--- src/rtl/vga_pkg.sv ---
// Shared VGA definitions: default timing/colour widths and the screen-mux state type.
package vga_pkg;

    typedef enum logic [1:0] {SHOW, PENDING, BLANK} mux_state_t;

    localparam int VGA_HC_W  = 11;
    localparam int VGA_VC_W  = 11;
    localparam int VGA_RGB_W = 12;

endpackage

--- src/rtl/vga_screen_mux_if.sv ---
// Bundle of the screen mux's timing, source and output signals; master drives sources, slave is the mux.
interface vga_screen_mux_if import vga_pkg::*; #(
    parameter int N_SCREENS = 4,
    parameter int HC_W      = VGA_HC_W,
    parameter int VC_W      = VGA_VC_W,
    parameter int RGB_W     = VGA_RGB_W
);
    localparam int SEL_W = $clog2(N_SCREENS + 1);

    logic [SEL_W-1:0]           sel;
    logic [HC_W-1:0]            in_hcount;
    logic [VC_W-1:0]            in_vcount;
    logic                       in_hsync;
    logic                       in_vsync;
    logic                       in_hblnk;
    logic                       in_vblnk;
    logic [N_SCREENS*HC_W-1:0]  src_hcount;
    logic [N_SCREENS*VC_W-1:0]  src_vcount;
    logic [N_SCREENS-1:0]       src_hsync;
    logic [N_SCREENS-1:0]       src_vsync;
    logic [N_SCREENS-1:0]       src_hblnk;
    logic [N_SCREENS-1:0]       src_vblnk;
    logic [N_SCREENS*RGB_W-1:0] src_rgb;
    logic [HC_W-1:0]            out_hcount;
    logic [VC_W-1:0]            out_vcount;
    logic                       out_hsync;
    logic                       out_vsync;
    logic                       out_hblnk;
    logic                       out_vblnk;
    logic [RGB_W-1:0]           out_rgb;
    logic                       busy;
    logic                       switch_done;

    modport master (
        output sel, in_hcount, in_vcount, in_hsync, in_vsync, in_hblnk, in_vblnk,
        output src_hcount, src_vcount, src_hsync, src_vsync, src_hblnk, src_vblnk, src_rgb,
        input  out_hcount, out_vcount, out_hsync, out_vsync, out_hblnk, out_vblnk, out_rgb,
        input  busy, switch_done
    );

    modport slave (
        input  sel, in_hcount, in_vcount, in_hsync, in_vsync, in_hblnk, in_vblnk,
        input  src_hcount, src_vcount, src_hsync, src_vsync, src_hblnk, src_vblnk, src_rgb,
        output out_hcount, out_vcount, out_hsync, out_vsync, out_hblnk, out_vblnk, out_rgb,
        output busy, switch_done
    );

endinterface

--- src/rtl/vga_frame_tick.sv ---
// Flags the first pixel of every frame from the reference timing counters.
module vga_frame_tick #(
    parameter int HC_W = 11,
    parameter int VC_W = 11
) (
    input  logic [HC_W-1:0] i_hcount,
    input  logic [VC_W-1:0] i_vcount,
    output logic            o_frameTick
);

    assign o_frameTick = (i_hcount == '0) && (i_vcount == '0);

endmodule

--- src/rtl/vga_screen_mux.sv ---
// Frame-synchronous VGA source selector: switches only on frame boundaries and then
// inserts BLANK_FRAMES black frames before the new screen is shown.
module vga_screen_mux import vga_pkg::*; #(
    parameter int               N_SCREENS    = 4,
    parameter int               HC_W         = VGA_HC_W,
    parameter int               VC_W         = VGA_VC_W,
    parameter int               RGB_W        = VGA_RGB_W,
    parameter int               BLANK_FRAMES = 2,
    parameter logic [RGB_W-1:0] DEFAULT_RGB  = '0
) (
    input  logic             clk,
    input  logic             rst,
    vga_screen_mux_if.slave  bus
);

    localparam int               SEL_W      = $clog2(N_SCREENS + 1);
    localparam int               IDX_W      = $clog2(N_SCREENS);
    localparam logic [SEL_W-1:0] N_SEL      = SEL_W'(N_SCREENS);
    localparam logic [7:0]       BLANK_LOAD = 8'(BLANK_FRAMES);

    mux_state_t       r_state, w_nextState;
    logic [SEL_W-1:0] r_activeSel, w_activeSelNext;
    logic [SEL_W-1:0] r_targetSel, w_targetSelNext;
    logic [7:0]       r_frameCnt, w_frameCntNext;
    logic             w_switchDone;
    logic             w_frameTick;

    logic             w_inRange;
    logic [IDX_W-1:0] w_chan;
    logic [HC_W-1:0]  w_hcount;
    logic [VC_W-1:0]  w_vcount;
    logic             w_hsync, w_vsync, w_hblnk, w_vblnk;
    logic [RGB_W-1:0] w_rgb;

    logic [HC_W-1:0]  r_hcount;
    logic [VC_W-1:0]  r_vcount;
    logic             r_hsync, r_vsync, r_hblnk, r_vblnk;
    logic [RGB_W-1:0] r_rgb;
    logic             r_busy, r_switchDone;

    vga_frame_tick #(
        .HC_W (HC_W),
        .VC_W (VC_W)
    ) u_frameTick (
        .i_hcount    (bus.in_hcount),
        .i_vcount    (bus.in_vcount),
        .o_frameTick (w_frameTick)
    );

    // Out-of-range selections fall back to the reference timing; the channel index
    // is forced to 0 there so the slice never leaves the packed source vectors.
    always_comb begin
        w_inRange = (r_activeSel < N_SEL);
        w_chan    = w_inRange ? IDX_W'(r_activeSel) : '0;
        w_hcount  = bus.in_hcount;
        w_vcount  = bus.in_vcount;
        w_hsync   = bus.in_hsync;
        w_vsync   = bus.in_vsync;
        w_hblnk   = bus.in_hblnk;
        w_vblnk   = bus.in_vblnk;
        if (w_inRange) begin
            w_hcount = bus.src_hcount[w_chan*HC_W +: HC_W];
            w_vcount = bus.src_vcount[w_chan*VC_W +: VC_W];
            w_hsync  = bus.src_hsync[w_chan];
            w_vsync  = bus.src_vsync[w_chan];
            w_hblnk  = bus.src_hblnk[w_chan];
            w_vblnk  = bus.src_vblnk[w_chan];
        end
        if (w_hblnk || w_vblnk || (r_state == BLANK)) begin
            w_rgb = '0;
        end else if (!w_inRange) begin
            w_rgb = DEFAULT_RGB;
        end else begin
            w_rgb = bus.src_rgb[w_chan*RGB_W +: RGB_W];
        end
    end

    always_comb begin
        w_nextState     = r_state;
        w_activeSelNext = r_activeSel;
        w_targetSelNext = r_targetSel;
        w_frameCntNext  = r_frameCnt;
        w_switchDone    = 1'b0;
        case (r_state)
            SHOW: begin
                if (bus.sel != r_activeSel) begin
                    w_targetSelNext = bus.sel;
                    w_nextState     = PENDING;
                end
            end
            PENDING: begin
                w_targetSelNext = bus.sel;
                if (bus.sel == r_activeSel) begin
                    w_nextState = SHOW;
                end else if (w_frameTick) begin
                    w_activeSelNext = r_targetSel;
                    if (BLANK_FRAMES == 0) begin
                        w_nextState  = SHOW;
                        w_switchDone = 1'b1;
                    end else begin
                        w_frameCntNext = BLANK_LOAD;
                        w_nextState    = BLANK;
                    end
                end
            end
            BLANK: begin
                // A new request during blanking restarts the black period on the new screen.
                if (w_frameTick) begin
                    if (bus.sel != r_activeSel) begin
                        w_activeSelNext = bus.sel;
                        w_frameCntNext  = BLANK_LOAD;
                    end else if (r_frameCnt == 8'd1) begin
                        w_nextState  = SHOW;
                        w_switchDone = 1'b1;
                    end else begin
                        w_frameCntNext = r_frameCnt - 8'd1;
                    end
                end
            end
            default: w_nextState = SHOW;
        endcase
    end

    always_ff @(posedge clk or posedge rst) begin
        if (rst) begin
            r_state      <= SHOW;
            r_activeSel  <= '0;
            r_targetSel  <= '0;
            r_frameCnt   <= '0;
            r_hcount     <= '0;
            r_vcount     <= '0;
            r_hsync      <= 1'b0;
            r_vsync      <= 1'b0;
            r_hblnk      <= 1'b0;
            r_vblnk      <= 1'b0;
            r_rgb        <= '0;
            r_busy       <= 1'b0;
            r_switchDone <= 1'b0;
        end else begin
            r_state      <= w_nextState;
            r_activeSel  <= w_activeSelNext;
            r_targetSel  <= w_targetSelNext;
            r_frameCnt   <= w_frameCntNext;
            r_hcount     <= w_hcount;
            r_vcount     <= w_vcount;
            r_hsync      <= w_hsync;
            r_vsync      <= w_vsync;
            r_hblnk      <= w_hblnk;
            r_vblnk      <= w_vblnk;
            r_rgb        <= w_rgb;
            r_busy       <= (r_state != SHOW);
            r_switchDone <= w_switchDone;
        end
    end

    assign bus.out_hcount  = r_hcount;
    assign bus.out_vcount  = r_vcount;
    assign bus.out_hsync   = r_hsync;
    assign bus.out_vsync   = r_vsync;
    assign bus.out_hblnk   = r_hblnk;
    assign bus.out_vblnk   = r_vblnk;
    assign bus.out_rgb     = r_rgb;
    assign bus.busy        = r_busy;
    assign bus.switch_done = r_switchDone;

endmodule
--- src/flat_wrapper.sv ---
// flat-port wrapper written by rule: the top's interface ports become plain ports
module vga_screen_mux_flat import vga_pkg::*;
#(
    parameter int               N_SCREENS    = 4,
    parameter int               HC_W         = VGA_HC_W,
    parameter int               VC_W         = VGA_VC_W,
    parameter int               RGB_W        = VGA_RGB_W,
    parameter int               BLANK_FRAMES = 2,
    parameter logic [RGB_W-1:0] DEFAULT_RGB  = '0
)
  (clk, rst, bus_sel, bus_in_hcount, bus_in_vcount, bus_in_hsync, bus_in_vsync, bus_in_hblnk, bus_in_vblnk, bus_src_hcount, bus_src_vcount, bus_src_hsync, bus_src_vsync, bus_src_hblnk, bus_src_vblnk, bus_src_rgb, bus_out_hcount, bus_out_vcount, bus_out_hsync, bus_out_vsync, bus_out_hblnk, bus_out_vblnk, bus_out_rgb, bus_busy, bus_switch_done);
  vga_screen_mux_if #(.N_SCREENS(N_SCREENS), .HC_W(HC_W), .VC_W(VC_W), .RGB_W(RGB_W)) bus_i ();
  input  logic clk;
  input  logic rst;
  input wire logic [$bits(bus_i.sel)-1:0] bus_sel;
  input wire logic [$bits(bus_i.in_hcount)-1:0] bus_in_hcount;
  input wire logic [$bits(bus_i.in_vcount)-1:0] bus_in_vcount;
  input wire logic [$bits(bus_i.in_hsync)-1:0] bus_in_hsync;
  input wire logic [$bits(bus_i.in_vsync)-1:0] bus_in_vsync;
  input wire logic [$bits(bus_i.in_hblnk)-1:0] bus_in_hblnk;
  input wire logic [$bits(bus_i.in_vblnk)-1:0] bus_in_vblnk;
  input wire logic [$bits(bus_i.src_hcount)-1:0] bus_src_hcount;
  input wire logic [$bits(bus_i.src_vcount)-1:0] bus_src_vcount;
  input wire logic [$bits(bus_i.src_hsync)-1:0] bus_src_hsync;
  input wire logic [$bits(bus_i.src_vsync)-1:0] bus_src_vsync;
  input wire logic [$bits(bus_i.src_hblnk)-1:0] bus_src_hblnk;
  input wire logic [$bits(bus_i.src_vblnk)-1:0] bus_src_vblnk;
  input wire logic [$bits(bus_i.src_rgb)-1:0] bus_src_rgb;
  output wire logic [$bits(bus_i.out_hcount)-1:0] bus_out_hcount;
  output wire logic [$bits(bus_i.out_vcount)-1:0] bus_out_vcount;
  output wire logic [$bits(bus_i.out_hsync)-1:0] bus_out_hsync;
  output wire logic [$bits(bus_i.out_vsync)-1:0] bus_out_vsync;
  output wire logic [$bits(bus_i.out_hblnk)-1:0] bus_out_hblnk;
  output wire logic [$bits(bus_i.out_vblnk)-1:0] bus_out_vblnk;
  output wire logic [$bits(bus_i.out_rgb)-1:0] bus_out_rgb;
  output wire logic [$bits(bus_i.busy)-1:0] bus_busy;
  output wire logic [$bits(bus_i.switch_done)-1:0] bus_switch_done;
  assign bus_i.sel = bus_sel;
  assign bus_i.in_hcount = bus_in_hcount;
  assign bus_i.in_vcount = bus_in_vcount;
  assign bus_i.in_hsync = bus_in_hsync;
  assign bus_i.in_vsync = bus_in_vsync;
  assign bus_i.in_hblnk = bus_in_hblnk;
  assign bus_i.in_vblnk = bus_in_vblnk;
  assign bus_i.src_hcount = bus_src_hcount;
  assign bus_i.src_vcount = bus_src_vcount;
  assign bus_i.src_hsync = bus_src_hsync;
  assign bus_i.src_vsync = bus_src_vsync;
  assign bus_i.src_hblnk = bus_src_hblnk;
  assign bus_i.src_vblnk = bus_src_vblnk;
  assign bus_i.src_rgb = bus_src_rgb;
  assign bus_out_hcount = bus_i.out_hcount;
  assign bus_out_vcount = bus_i.out_vcount;
  assign bus_out_hsync = bus_i.out_hsync;
  assign bus_out_vsync = bus_i.out_vsync;
  assign bus_out_hblnk = bus_i.out_hblnk;
  assign bus_out_vblnk = bus_i.out_vblnk;
  assign bus_out_rgb = bus_i.out_rgb;
  assign bus_busy = bus_i.busy;
  assign bus_switch_done = bus_i.switch_done;
  vga_screen_mux #(.N_SCREENS(N_SCREENS), .HC_W(HC_W), .VC_W(VC_W), .RGB_W(RGB_W), .BLANK_FRAMES(BLANK_FRAMES), .DEFAULT_RGB(DEFAULT_RGB)) u_core (.clk(clk), .rst(rst), .bus(bus_i));
endmodule
--- config.mk ---
export PLATFORM = asap7
export DESIGN_NAME = vga_screen_mux_flat
export DESIGN_NICKNAME = d
export VERILOG_FILES = /design/src/rtl/vga_pkg.sv /design/src/rtl/vga_screen_mux_if.sv /design/src/rtl/vga_frame_tick.sv /design/src/rtl/vga_screen_mux.sv /design/src/flat_wrapper.sv
export SDC_FILE = /design/constraint.sdc
export NUM_CORES = 1
export LEC_CHECK = 0
export ABC_AREA = 1
export ABC_CLOCK_PERIOD_IN_PS = 275
export BUFFER_PORTS_ARGS = -buffer_cell BUFx2_ASAP7_75t_R
export CAP_MARGIN = 10
export CORE_ASPECT_RATIO = 0.5
export CORE_MARGIN = 0.5
export CORE_UTILIZATION = 51
export CORNER = BC
export CTS_BUF_LIST = BUFx8_ASAP7_75t_R
export CTS_CLUSTER_DIAMETER = 40
export DETAILED_ROUTE_END_ITERATION = 8
export PLACE_DENSITY = 0.87
export SYNTH_ARGS = -nofsm -noshare
export SYNTH_HDL_FRONTEND = slang
export SYNTH_HIERARCHICAL = 1
export SYNTH_MINIMUM_KEEP_SIZE = 0
export SYNTH_SLANG_ARGS = --single-unit
export TNS_END_PERCENT = 10
--- constraint.sdc ---
# times in ps, capacitances in fF
create_clock -name clk -period 275 [get_ports clk]
set_clock_uncertainty 20 [all_clocks]
set_input_delay 55 -clock clk [delete_from_list [all_inputs] [get_ports clk]]
set_output_delay 55 -clock clk [all_outputs]
set_load 5 [all_outputs]
==> impl_metrics.env, run 1 <==
export IMPL_finalPower_mw=0.642
export IMPL_drt_first_iter_violations=62
export IMPL_worst_slew_pin_transition_ps=122
export IMPL_cts_setup_buffers=0
export IMPL_final_util_pct=68.6
export IMPL_async_flop_share_pct=100
export IMPL_drc=0
export IMPL_overflow=0
export IMPL_grt_max_degree=65
export IMPL_fp_dieH_microns=9.13
export IMPL_wire_per_inst_microns=1.85
export IMPL_track_usage_pct=12.3
export IMPL_rows=29
export IMPL_finalSetupTns_ps=0
export IMPL_fmax_ghz=3.90
export IMPL_crit_path_end="u_core/bus.out_rgb[5]"
export IMPL_diodes=0
export IMPL_cts_tree="built"
export IMPL_hp_class="input pin to flip-flop"
export IMPL_num_io_pins=223
export IMPL_rsz0062_at_grt="false"
export IMPL_r2r_setup_slack_ps=18
export IMPL_postCtsHoldBufs=0
export IMPL_dp_hpwl_microns=1290
export IMPL_layout_nets=970
export IMPL_synth_area_leaders="DFFASRHQNx1, OAI21x1, OA21x2"
export IMPL_critPathMaxFanout=64
export IMPL_yosys_warnings=34
export IMPL_syn_inst=520
export IMPL_status="finished clean"
export IMPL_synth_cells_most_frequent="OAI21x1, OA21x2, INVx1"
export IMPL_place_congestion=0.595
export IMPL_core_area_sq_um=127
export IMPL_ctsRootBufferMaster="BUFx8"
export IMPL_finalHoldViolations=0
export IMPL_initial_core_util_pct=53.1
export IMPL_start_kind="flip-flop"
export IMPL_fin_crit_ps=257
export IMPL_grt_pass1_vias=5712
export IMPL_reg2reg_from="u_core/r_activeSel[0]"
export IMPL_synth_top_area_cell="DFFASRHQNx1"
export IMPL_synth_most_common_cell="OAI21x1"
export IMPL_slowest_delay_ps=56
export IMPL_ctsResizeCount=0
export IMPL_drtAntennaViolNets=0
export IMPL_report_final_setup_viol=0
export IMPL_period_share_pct=93.3
export IMPL_cts_buffers_inserted=5
export IMPL_num_vias=5658
export IMPL_yosys_register_bits=56
export IMPL_cp_arrival_ps=262
export IMPL_vias_per_cell=6.69
export IMPL_clk_pin_slew_ps=15
export IMPL_cp_startpoint="u_core/r_activeSel[0]"
export IMPL_dr_pass1_iters=3
export IMPL_powerDensity_nw_per_um2=7370
export IMPL_vdd_drop_max_mv=3.81
export IMPL_layout_drive_gt1_share_pct=50.1
export IMPL_crit_required_ps=280
export IMPL_avgSynthCellArea_sq_um=0.130
export IMPL_crit_slowest_cell="DFFASRHQNx1"
export IMPL_netlist_area_sq_um=67.4
export IMPL_r2r_end="u_core/bus.out_rgb[5]"
export IMPL_cts_sinks=56
export IMPL_die_w_microns=17.3
export IMPL_seq_area_frac_synth_pct=31.5
export IMPL_die_area_sq_um=158
export IMPL_grt_pass1_wl_microns=2550
export IMPL_htree_levels=2
export IMPL_synthDistinctLibCells=27
export IMPL_totalWireLength_microns=1570
export IMPL_clockBufferDepth=2
export IMPL_slew_viol_final=0
export IMPL_relSlewSlack_pct=61.8
export IMPL_end_kind="flip-flop"
export IMPL_synth_flop_cell="DFFASRHQNx1"
export IMPL_area_growth_pct=29.1
export IMPL_synth_top_cell_area_share_pct=31.5
export IMPL_power_leakage_nw=46.8
export IMPL_worstPathCellList="INVx1 > NAND2x2 > BUFx6f > NOR2x1 > OA22x2 > NOR3x2"
export IMPL_rr_worst_depth=6
export IMPL_cap_violations=0
export IMPL_clock_latency_ps=38
export IMPL_portBuffers=222
export IMPL_worstSetupPathType="flip-flop to flip-flop"
-- layer usage --
layer	routed length, microns	vias to the layer above	GRT usage [%]
M7	0	-	0
M6	0	0	0
M5	103	0	4.76
M4	179	172	4.39
M3	782	422	25.4
M2	498	2897	25.5
M1	-	2167	-
-- how the worst min path moves through the flow --
stage | cells after the start | from | slack [ps] | end
final | 3 | bus_in_hsync | 7 | u_core/bus.out_hsync
after detailed placement | 1 | u_core/r_targetSel[0] | 22 | u_core/r_targetSel[0]
after CTS | 3 | bus_in_hsync | 7 | u_core/bus.out_hsync
after global routing | 3 | bus_in_hsync | 6 | u_core/bus.out_hsync
after floorplan | 1 | u_core/r_targetSel[0] | 20 | u_core/r_targetSel[0]
after global placement | 1 | u_core/r_targetSel[0] | 21 | u_core/r_targetSel[0]
-- where the power goes --
| group | switching [mW] | internal [mW] |
|---|---|---|
| combinational | 0.0990 | 0.0956 |
| sequential | 0.0101 | 0.238 |
| clock | 0.0981 | 0.101 |
-- critical path: cells and delay by family, from the launching register on --
family                 cells  cell delay (ps)
AOI/OAI and AO/OA          1               27
and+or+nand+nor            3               50
DFF                        1               56
buffers and inverters      2               55
-- cells in the final DEF, fill, tap and decap left out --
master / count
TIEHIx1: 56
NAND3x1: 1
INVx3: 1
NAND2x1: 21
BUFx8: 6
AND2x2: 6
NOR2x2: 11
DFFASRHQNx1: 56
NAND2x2: 8
OR2x2: 2
BUFx6f: 4
OA22x2: 12
BUFx2: 222
AOI21x1: 6
XOR2x2: 4
NOR2x1: 51
NOR3x2: 9
BUFx3: 11
OA211x2: 2
AO21x1: 12
NOR3x1: 4
OA21x2: 96
AND3x1: 1
OR4x1: 1
INVx1: 86
OAI21x1: 98
INVx2: 1
-- metrics by stage --
step | worst slack [ps] | instance area, sq um | hold WS, ps | instances
2_1_floorplan | 52.5 | 69.8 | 19.5 | 575
3_3_place_gp | 27.3 | 85.9 | 20.9 | 838
3_5_place_dp | 24.7 | 85.9 | 21.5 | 838
4_1_cts | 25.4 | 87.0 | 6.67 | 846
5_1_grt | 15.0 | 87.0 | 6.44 | 846
6_report | 18.4 | 87.0 | 7.07 | 846
-- cell families after synthesis --
group / after synthesis / synth area share, %
AO/OA/AOI/OAI: 226 / 37.0
flip-flops: 56 / 31.5
other: 1 / 0.0649
XOR/XNOR: 4 / 0.952
buffers and inverters: 118 / 10.6
AND/OR/NAND/NOR: 115 / 19.9
-- sequential cells by signal (all words and copies together) (netlist names), 2 cells and up --
signal and cells:
u_core/bus.out_hcount 11, u_core/bus.out_rgb 12, u_core/bus.out_vcount 11, u_core/r_activeSel 3, u_core/r_frameCnt 8, u_core/r_state 2, u_core/r_targetSel 3
-- layout make-up --
type / count / area, sq um
flip-flops and latches: 56 / 21.2
clock inverters: 2 / 0.0875
repair buffers: 237 / 17.7
fillers: 695 / 39.8
clock buffers: 6 / 1.05
tie cells: 56 / 2.45
well taps: 58 / 1.69
multi-input cells: 345 / 39.0
inverters: 86 / 3.81
No activity file was read; power rests on OpenSTA's default activity.
==> inputs of run 2 (changes only) <==
- BUFFER_PORTS_ARGS: -buffer_cell BUFx2_ASAP7_75t_R -> unset
- CORE_UTILIZATION: 51 -> 55
- DONT_BUFFER_PORTS: unset -> 1
- PLACE_DENSITY: 0.87 -> 0.76
==> run 2 against run 1 <==
Compared with the run above:
- via count is 14% lower
- worst hold slack lost 0.57 ps
- sequential share of layout area rose by 4.8 points
- critical path type unchanged
==> impl_metrics.env, run 2 (synthesized netlist as in run 1, its figures left out) <==
export IMPL_status="finished clean"
export IMPL_ctsRootBufferMaster="BUFx8"
export IMPL_die_area_sq_um=147
export IMPL_start_kind="flip-flop"
export IMPL_diodes=0
export IMPL_fillers=658
export IMPL_drtAntennaViolNets=0
export IMPL_wire_per_inst_microns=2.18
export IMPL_clk_pin_slew_ps=16
export IMPL_crit_buf_inv=2
export IMPL_relSlewSlack_pct=50.7
export IMPL_cts_sinks=56
export IMPL_finalSetupTns_ps=0
export IMPL_die_w_microns=16.7
export IMPL_power_leakage_nw=37.9
export IMPL_worst_slew_pin_transition_ps=158
export IMPL_critical_path_top_delay_family="flip-flops"
export IMPL_final_common_cell="OAI21x1"
export IMPL_grt_pass1_vias=4864
export IMPL_core_area_sq_um=118
export IMPL_rr_worst_depth=8
export IMPL_fmax_ghz=3.95
export IMPL_layout_nets=775
export IMPL_hp_class="input pin to flip-flop"
export IMPL_clockBufferDepth=2
export IMPL_vdd_drop_max_mv=2.86
export IMPL_r2r_setup_slack_ps=22
export IMPL_slowest_delay_ps=71
export IMPL_report_final_setup_viol=0
export IMPL_reg2reg_from="u_core/r_activeSel[2]"
export IMPL_r2r_end="u_core/r_frameCnt[6]"
export IMPL_rows=28
export IMPL_num_io_pins=223
export IMPL_num_vias=4886
export IMPL_fin_crit_ps=253
export IMPL_critPathMaxFanout=7
export IMPL_track_usage_pct=11.9
export IMPL_dp_hpwl_microns=1100
export IMPL_cts_tree="built"
export IMPL_path_depth=8
export IMPL_clock_latency_ps=39
export IMPL_slew_viol_final=0
export IMPL_layout_drive_gt1_share_pct=34.1
export IMPL_ctsResizeCount=0
export IMPL_totalWireLength_microns=1420
export IMPL_cp_arrival_ps=257
export IMPL_drc=0
export IMPL_cp_startpoint="u_core/r_activeSel[2]"
export IMPL_portBuffers=0
export IMPL_vias_per_cell=7.53
export IMPL_crit_slowest_cell="DFFASRHQNx1"
export IMPL_rsz0062_at_grt="false"
export IMPL_grt_pass1_wl_microns=2240
export IMPL_grt_max_degree=57
export IMPL_drt_first_iter_violations=76
export IMPL_worstSetupPathType="flip-flop to flip-flop"
export IMPL_htree_levels=2
export IMPL_dr_pass1_iters=4
export IMPL_cts_setup_buffers=0
export IMPL_finalPower_mw=0.576
export IMPL_overflow=0
export IMPL_final_util_pct=61.6
export IMPL_crit_top_cell="OAI21x1"
export IMPL_powerDensity_nw_per_um2=7930
export IMPL_end_kind="flip-flop"
export IMPL_period_share_pct=92.1
export IMPL_crit_path_end="u_core/r_frameCnt[6]"
export IMPL_area_growth_pct=7.92
export IMPL_postCtsHoldBufs=27
export IMPL_fp_dieH_microns=8.83
export IMPL_final_cell_mix="OAI21x1, OA21x2, INVx1, DFFASRHQNx1, TIEHIx1"
export IMPL_crit_required_ps=279
export IMPL_whs_ps=6.50
export IMPL_largest_reg_flops=12
export IMPL_multi_input_area_sq_um=39.0
export IMPL_initial_core_util_pct=57.1
export IMPL_ff_latch_area_sq_um=21.2
export IMPL_cts_buffers_inserted=5
export IMPL_worstPathCellList="BUFx3 > XOR2x2 > NAND2x1 > NOR2x2 > NAND2x2 > INVx1 > OAI21x1 > OAI21x1"
export IMPL_place_congestion=0.596
export IMPL_finalHoldViolations=0
export IMPL_cap_violations=0
==> run 2: cell count changes in the layout (fill, tap and decap cells not counted) <==
cell / before / now
BUFx6f: 4 / 3
BUFx3: 11 / 12
INVx1: 86 / 84
INVx2: 1 / 3
BUFx2: 222 / 27
==> run 2: how the worst min path moves through the flow <==
stage / startpoint / to / slack, ps / depth (start not counted)
5_1_grt: bus_in_hcount[7] / u_core/bus.out_hcount[7] / 6 / 3
6_report: bus_in_vcount[5] / u_core/bus.out_vcount[5] / 6 / 3
3_3_place_gp: u_core/r_targetSel[0] / u_core/r_targetSel[0] / 21 / 1
2_1_floorplan: u_core/r_targetSel[0] / u_core/r_targetSel[0] / 20 / 1
3_5_place_dp: u_core/r_targetSel[0] / u_core/r_targetSel[0] / 21 / 1
4_1_cts: bus_in_hcount[3] / u_core/bus.out_hcount[3] / 6 / 3
==> run 2: stage by stage <==
stage / std cells / cell area [sq um] / worst slack, ps
2_1_floorplan: 575 / 69.8 / 52.5
3_3_place_gp: 614 / 69.6 / 29.1
3_5_place_dp: 614 / 69.6 / 26.6
4_1_cts: 649 / 72.7 / 23.0
5_1_grt: 649 / 72.7 / 15.6
6_report: 649 / 72.7 / 21.6
==> run 2: per-layer routing <==
metal  vias to the layer above  GRT usage (%)  wire length [microns]
M1                        1777              -                      -
M2                        2563           25.6                    499
M3                         384           22.1                    636
M4                         160           5.72                    162
M5                           2           5.28                    116
M6                           0              0                      0
M7                           -              0                      0
==> run 2: where the power goes <==
part           switching, mW  internal, mW  total (mW)
Combinational         0.0759        0.0502       0.126
Clock                  0.101         0.102       0.202
Sequential            0.0100         0.238       0.248
==> run 2: cell type report <==
cell class                      count  share of cell area, %
Multi-Input combinational cell    345                   53.6
Sequential cell                    56                   29.2
Inverter                           86                   5.23
Timing Repair Buffer               42                   4.75
Tie cell                           56                   3.37
Tap cell                           56                   2.25
Clock buffer                        6                   1.44
Clock inverter                      2                  0.160
==> run 2: worst reg2reg max path, delay by kind of cell, from the launching register on <==
| kind | cells | stage delay [ps] |
|---|---|---|
| buffers and inverters | 2 | 54 |
| and+or+nand+nor | 3 | 40 |
| AOI/OAI and AO/OA | 2 | 26 |
| DFF | 1 | 71 |
| xor gates and xnor gates | 1 | 27 |
==> inputs of run 3 (changes only) <==
- MAX_ROUTING_LAYER: unset -> M5
==> run 3 against run 2 <==
Compared with the run above:
- clock power down 9%
- clock-buffer cell count down 1
- sequential power about the same
- setup slack better by 3.6 ps
- cell count down 0.31%
- critical path depth down 1
- via count down 2.0%
- sequential cell count unchanged
- power down 3.4%
==> impl_metrics.env, run 3 (synthesized netlist as in run 1, its figures left out) <==
export IMPL_core_area_sq_um=118
export IMPL_worst_slew_pin_transition_ps=168
export IMPL_seq_power_share_pct=44.5
export IMPL_clock_latency_ps=38
export IMPL_vias_per_cell=7.40
export IMPL_final_cell_mix="OAI21x1, OA21x2, INVx1, DFFASRHQNx1, TIEHIx1"
export IMPL_critPathMaxFanout=12
export IMPL_start_kind="flip-flop"
export IMPL_fmax_ghz=4.00
export IMPL_reg2reg_from="u_core/r_activeSel[2]"
export IMPL_min_from="bus_in_vcount[5]"
export IMPL_rr_worst_depth=7
export IMPL_period_share_pct=90.8
export IMPL_cts_buffers_inserted=5
export IMPL_crit_slowest_cell="DFFASRHQNx1"
export IMPL_wire_per_inst_microns=2.23
export IMPL_grt_use_m2_pct=27.5
export IMPL_cts_sinks=56
export IMPL_p_sw_share_pct=33.0
export IMPL_ctsResizeCount=0
export IMPL_overflow=0
export IMPL_end_kind="flip-flop"
export IMPL_cp_arrival_ps=253
export IMPL_hp_class="input pin to flip-flop"
export IMPL_finalHoldViolations=0
export IMPL_fin_crit_ps=250
export IMPL_status="finished clean"
export IMPL_relSlewSlack_pct=47.5
export IMPL_initial_core_util_pct=57.1
export IMPL_r2r_setup_slack_ps=25
export IMPL_htree_levels=2
export IMPL_diodes=0
export IMPL_place_congestion=0.636
export IMPL_final_util_pct=61.4
export IMPL_num_io_pins=223
export IMPL_slowest_delay_ps=74
export IMPL_p_int_mw=0.373
export IMPL_drtAntennaViolNets=0
export IMPL_power_leakage_nw=37.5
export IMPL_grt_use_m3_pct=21.4
export IMPL_m4WireLength_microns=173
export IMPL_hold_end="u_core/bus.out_vcount[5]"
export IMPL_totalWireLength_microns=1440
export IMPL_die_area_sq_um=147
export IMPL_final_common_cell="OAI21x1"
export IMPL_track_usage_pct=15.9
export IMPL_clockPowerShare_pct=32.8
export IMPL_worstPathCellList="INVx3 > NOR2x2 > OAI21x1 > NOR2x1 > OAI21x1 > NAND2x2 > NOR3x1"
export IMPL_layout_nets=774
export IMPL_clk_pin_slew_ps=15
export IMPL_clockBufferDepth=2
export IMPL_cts_setup_buffers=0
export IMPL_grt_max_degree=57
export IMPL_cap_violations=0
export IMPL_worstSetupPathType="flip-flop to flip-flop"
export IMPL_crit_top_cell="OAI21x1"
export IMPL_dr_wl_m3_microns=628
export IMPL_grt_pass1_wl_microns=2290
export IMPL_fillers=652
export IMPL_switchingPower_mw=0.184
export IMPL_gr_usage_m4_pct=5.35
export IMPL_report_final_setup_viol=0
export IMPL_rows=28
export IMPL_rsz0062_at_grt="false"
export IMPL_r2r_end="u_core/bus.out_rgb[0]"
export IMPL_postCtsHoldBufs=27
export IMPL_critical_path_top_delay_family="simple AND/OR/NAND/NOR gates"
export IMPL_crit_required_ps=278
export IMPL_slew_viol_final=0
export IMPL_grt_busiest_layer="M2"
export IMPL_largest_reg_flops=12
export IMPL_finalSetupTns_ps=0
export IMPL_grt_pass1_vias=4710
export IMPL_drc=0
export IMPL_wl_m2_microns=505
export IMPL_portBuffers=0
export IMPL_cts_tree="built"
export IMPL_crit_buf_inv=1
export IMPL_powerDensity_nw_per_um2=7690
export IMPL_area_growth_pct=7.42
export IMPL_dr_pass1_iters=4
export IMPL_fp_dieH_microns=8.83
export IMPL_num_vias=4789
export IMPL_drt_first_iter_violations=99
export IMPL_combPwrFrac_pct=22.7
export IMPL_hold_path_depth=3
export IMPL_vdd_drop_max_mv=2.74
export IMPL_die_w_microns=16.7
export IMPL_dp_hpwl_microns=1130
export IMPL_layout_drive_gt1_share_pct=33.7
export IMPL_ctsRootBufferMaster="BUFx8"
run 3: power groups by stage:
| stage | Clock [mW] | Combinational (mW) | Sequential [mW] |
|---|---|---|---|
| finish | 0.183 | 0.126 | 0.248 |
| global route | 0.193 | 0.132 | 0.249 |
| CTS | 0.186 | 0.126 | 0.248 |
| detailed placement | 0 | 0.117 | 0.253 |
| global placement | 0 | 0.116 | 0.254 |
| floorplan | 0 | 0.109 | 0.253 |
run 3: stage by stage:
step	setup WS [ps]	hold slack (ps)	power, mW	instance area (sq um)	cells
after floorplan	52.5	19.5	0.362	69.8	575
after global placement	28.0	21.2	0.370	69.4	613
after detailed placement	25.2	21.2	0.370	69.4	613
after CTS	23.0	6.43	0.560	72.4	647
after global routing	13.3	6.42	0.574	72.4	647
final	25.2	7.27	0.557	72.4	647
run 3: worst max-delay path by stage:
stage                           from                     to  cells after the start
4_1_cts        u_core/r_activeSel[2]  u_core/bus.out_rgb[0]                      7
3_5_place_dp   u_core/r_activeSel[2]  u_core/bus.out_rgb[6]                      7
5_1_grt        u_core/r_activeSel[2]  u_core/bus.out_rgb[6]                      7
2_1_floorplan       bus_in_hcount[1]   u_core/r_frameCnt[0]                     11
6_report       u_core/r_activeSel[2]  u_core/bus.out_rgb[0]                      7
3_3_place_gp   u_core/r_activeSel[2]  u_core/bus.out_rgb[1]                      7
run 3: layer usage:
metal / part of all wire, % / up-vias
M1: - / 1773
M2: 35 / 2465
M3: 44 / 393
M4: 12 / 158
M5: 9.4 / 0
M6: 0 / 0
M7: 0 / -
run 3: area by class of cell:
cell class | count | area [sq um] | share of cell area, %
well taps | 56 | 1.63 | 2.26
clock inverters | 2 | 0.102 | 0.141
repair buffers | 41 | 3.31 | 4.57
multi-input cells | 345 | 39.0 | 53.9
flip-flops and latches | 56 | 21.2 | 29.3
tie cells | 56 | 2.45 | 3.38
inverters | 86 | 3.81 | 5.26
clock buffers | 5 | 0.875 | 1.21
run 3: worst register-to-register path, stage by stage (launching register included):
cell and delay [ps]:
DFFASRHQNx1 74, INVx3 22, NOR2x2 23, OAI21x1 15, NOR2x1 10, OAI21x1 16, NAND2x2 39, NOR3x1 16
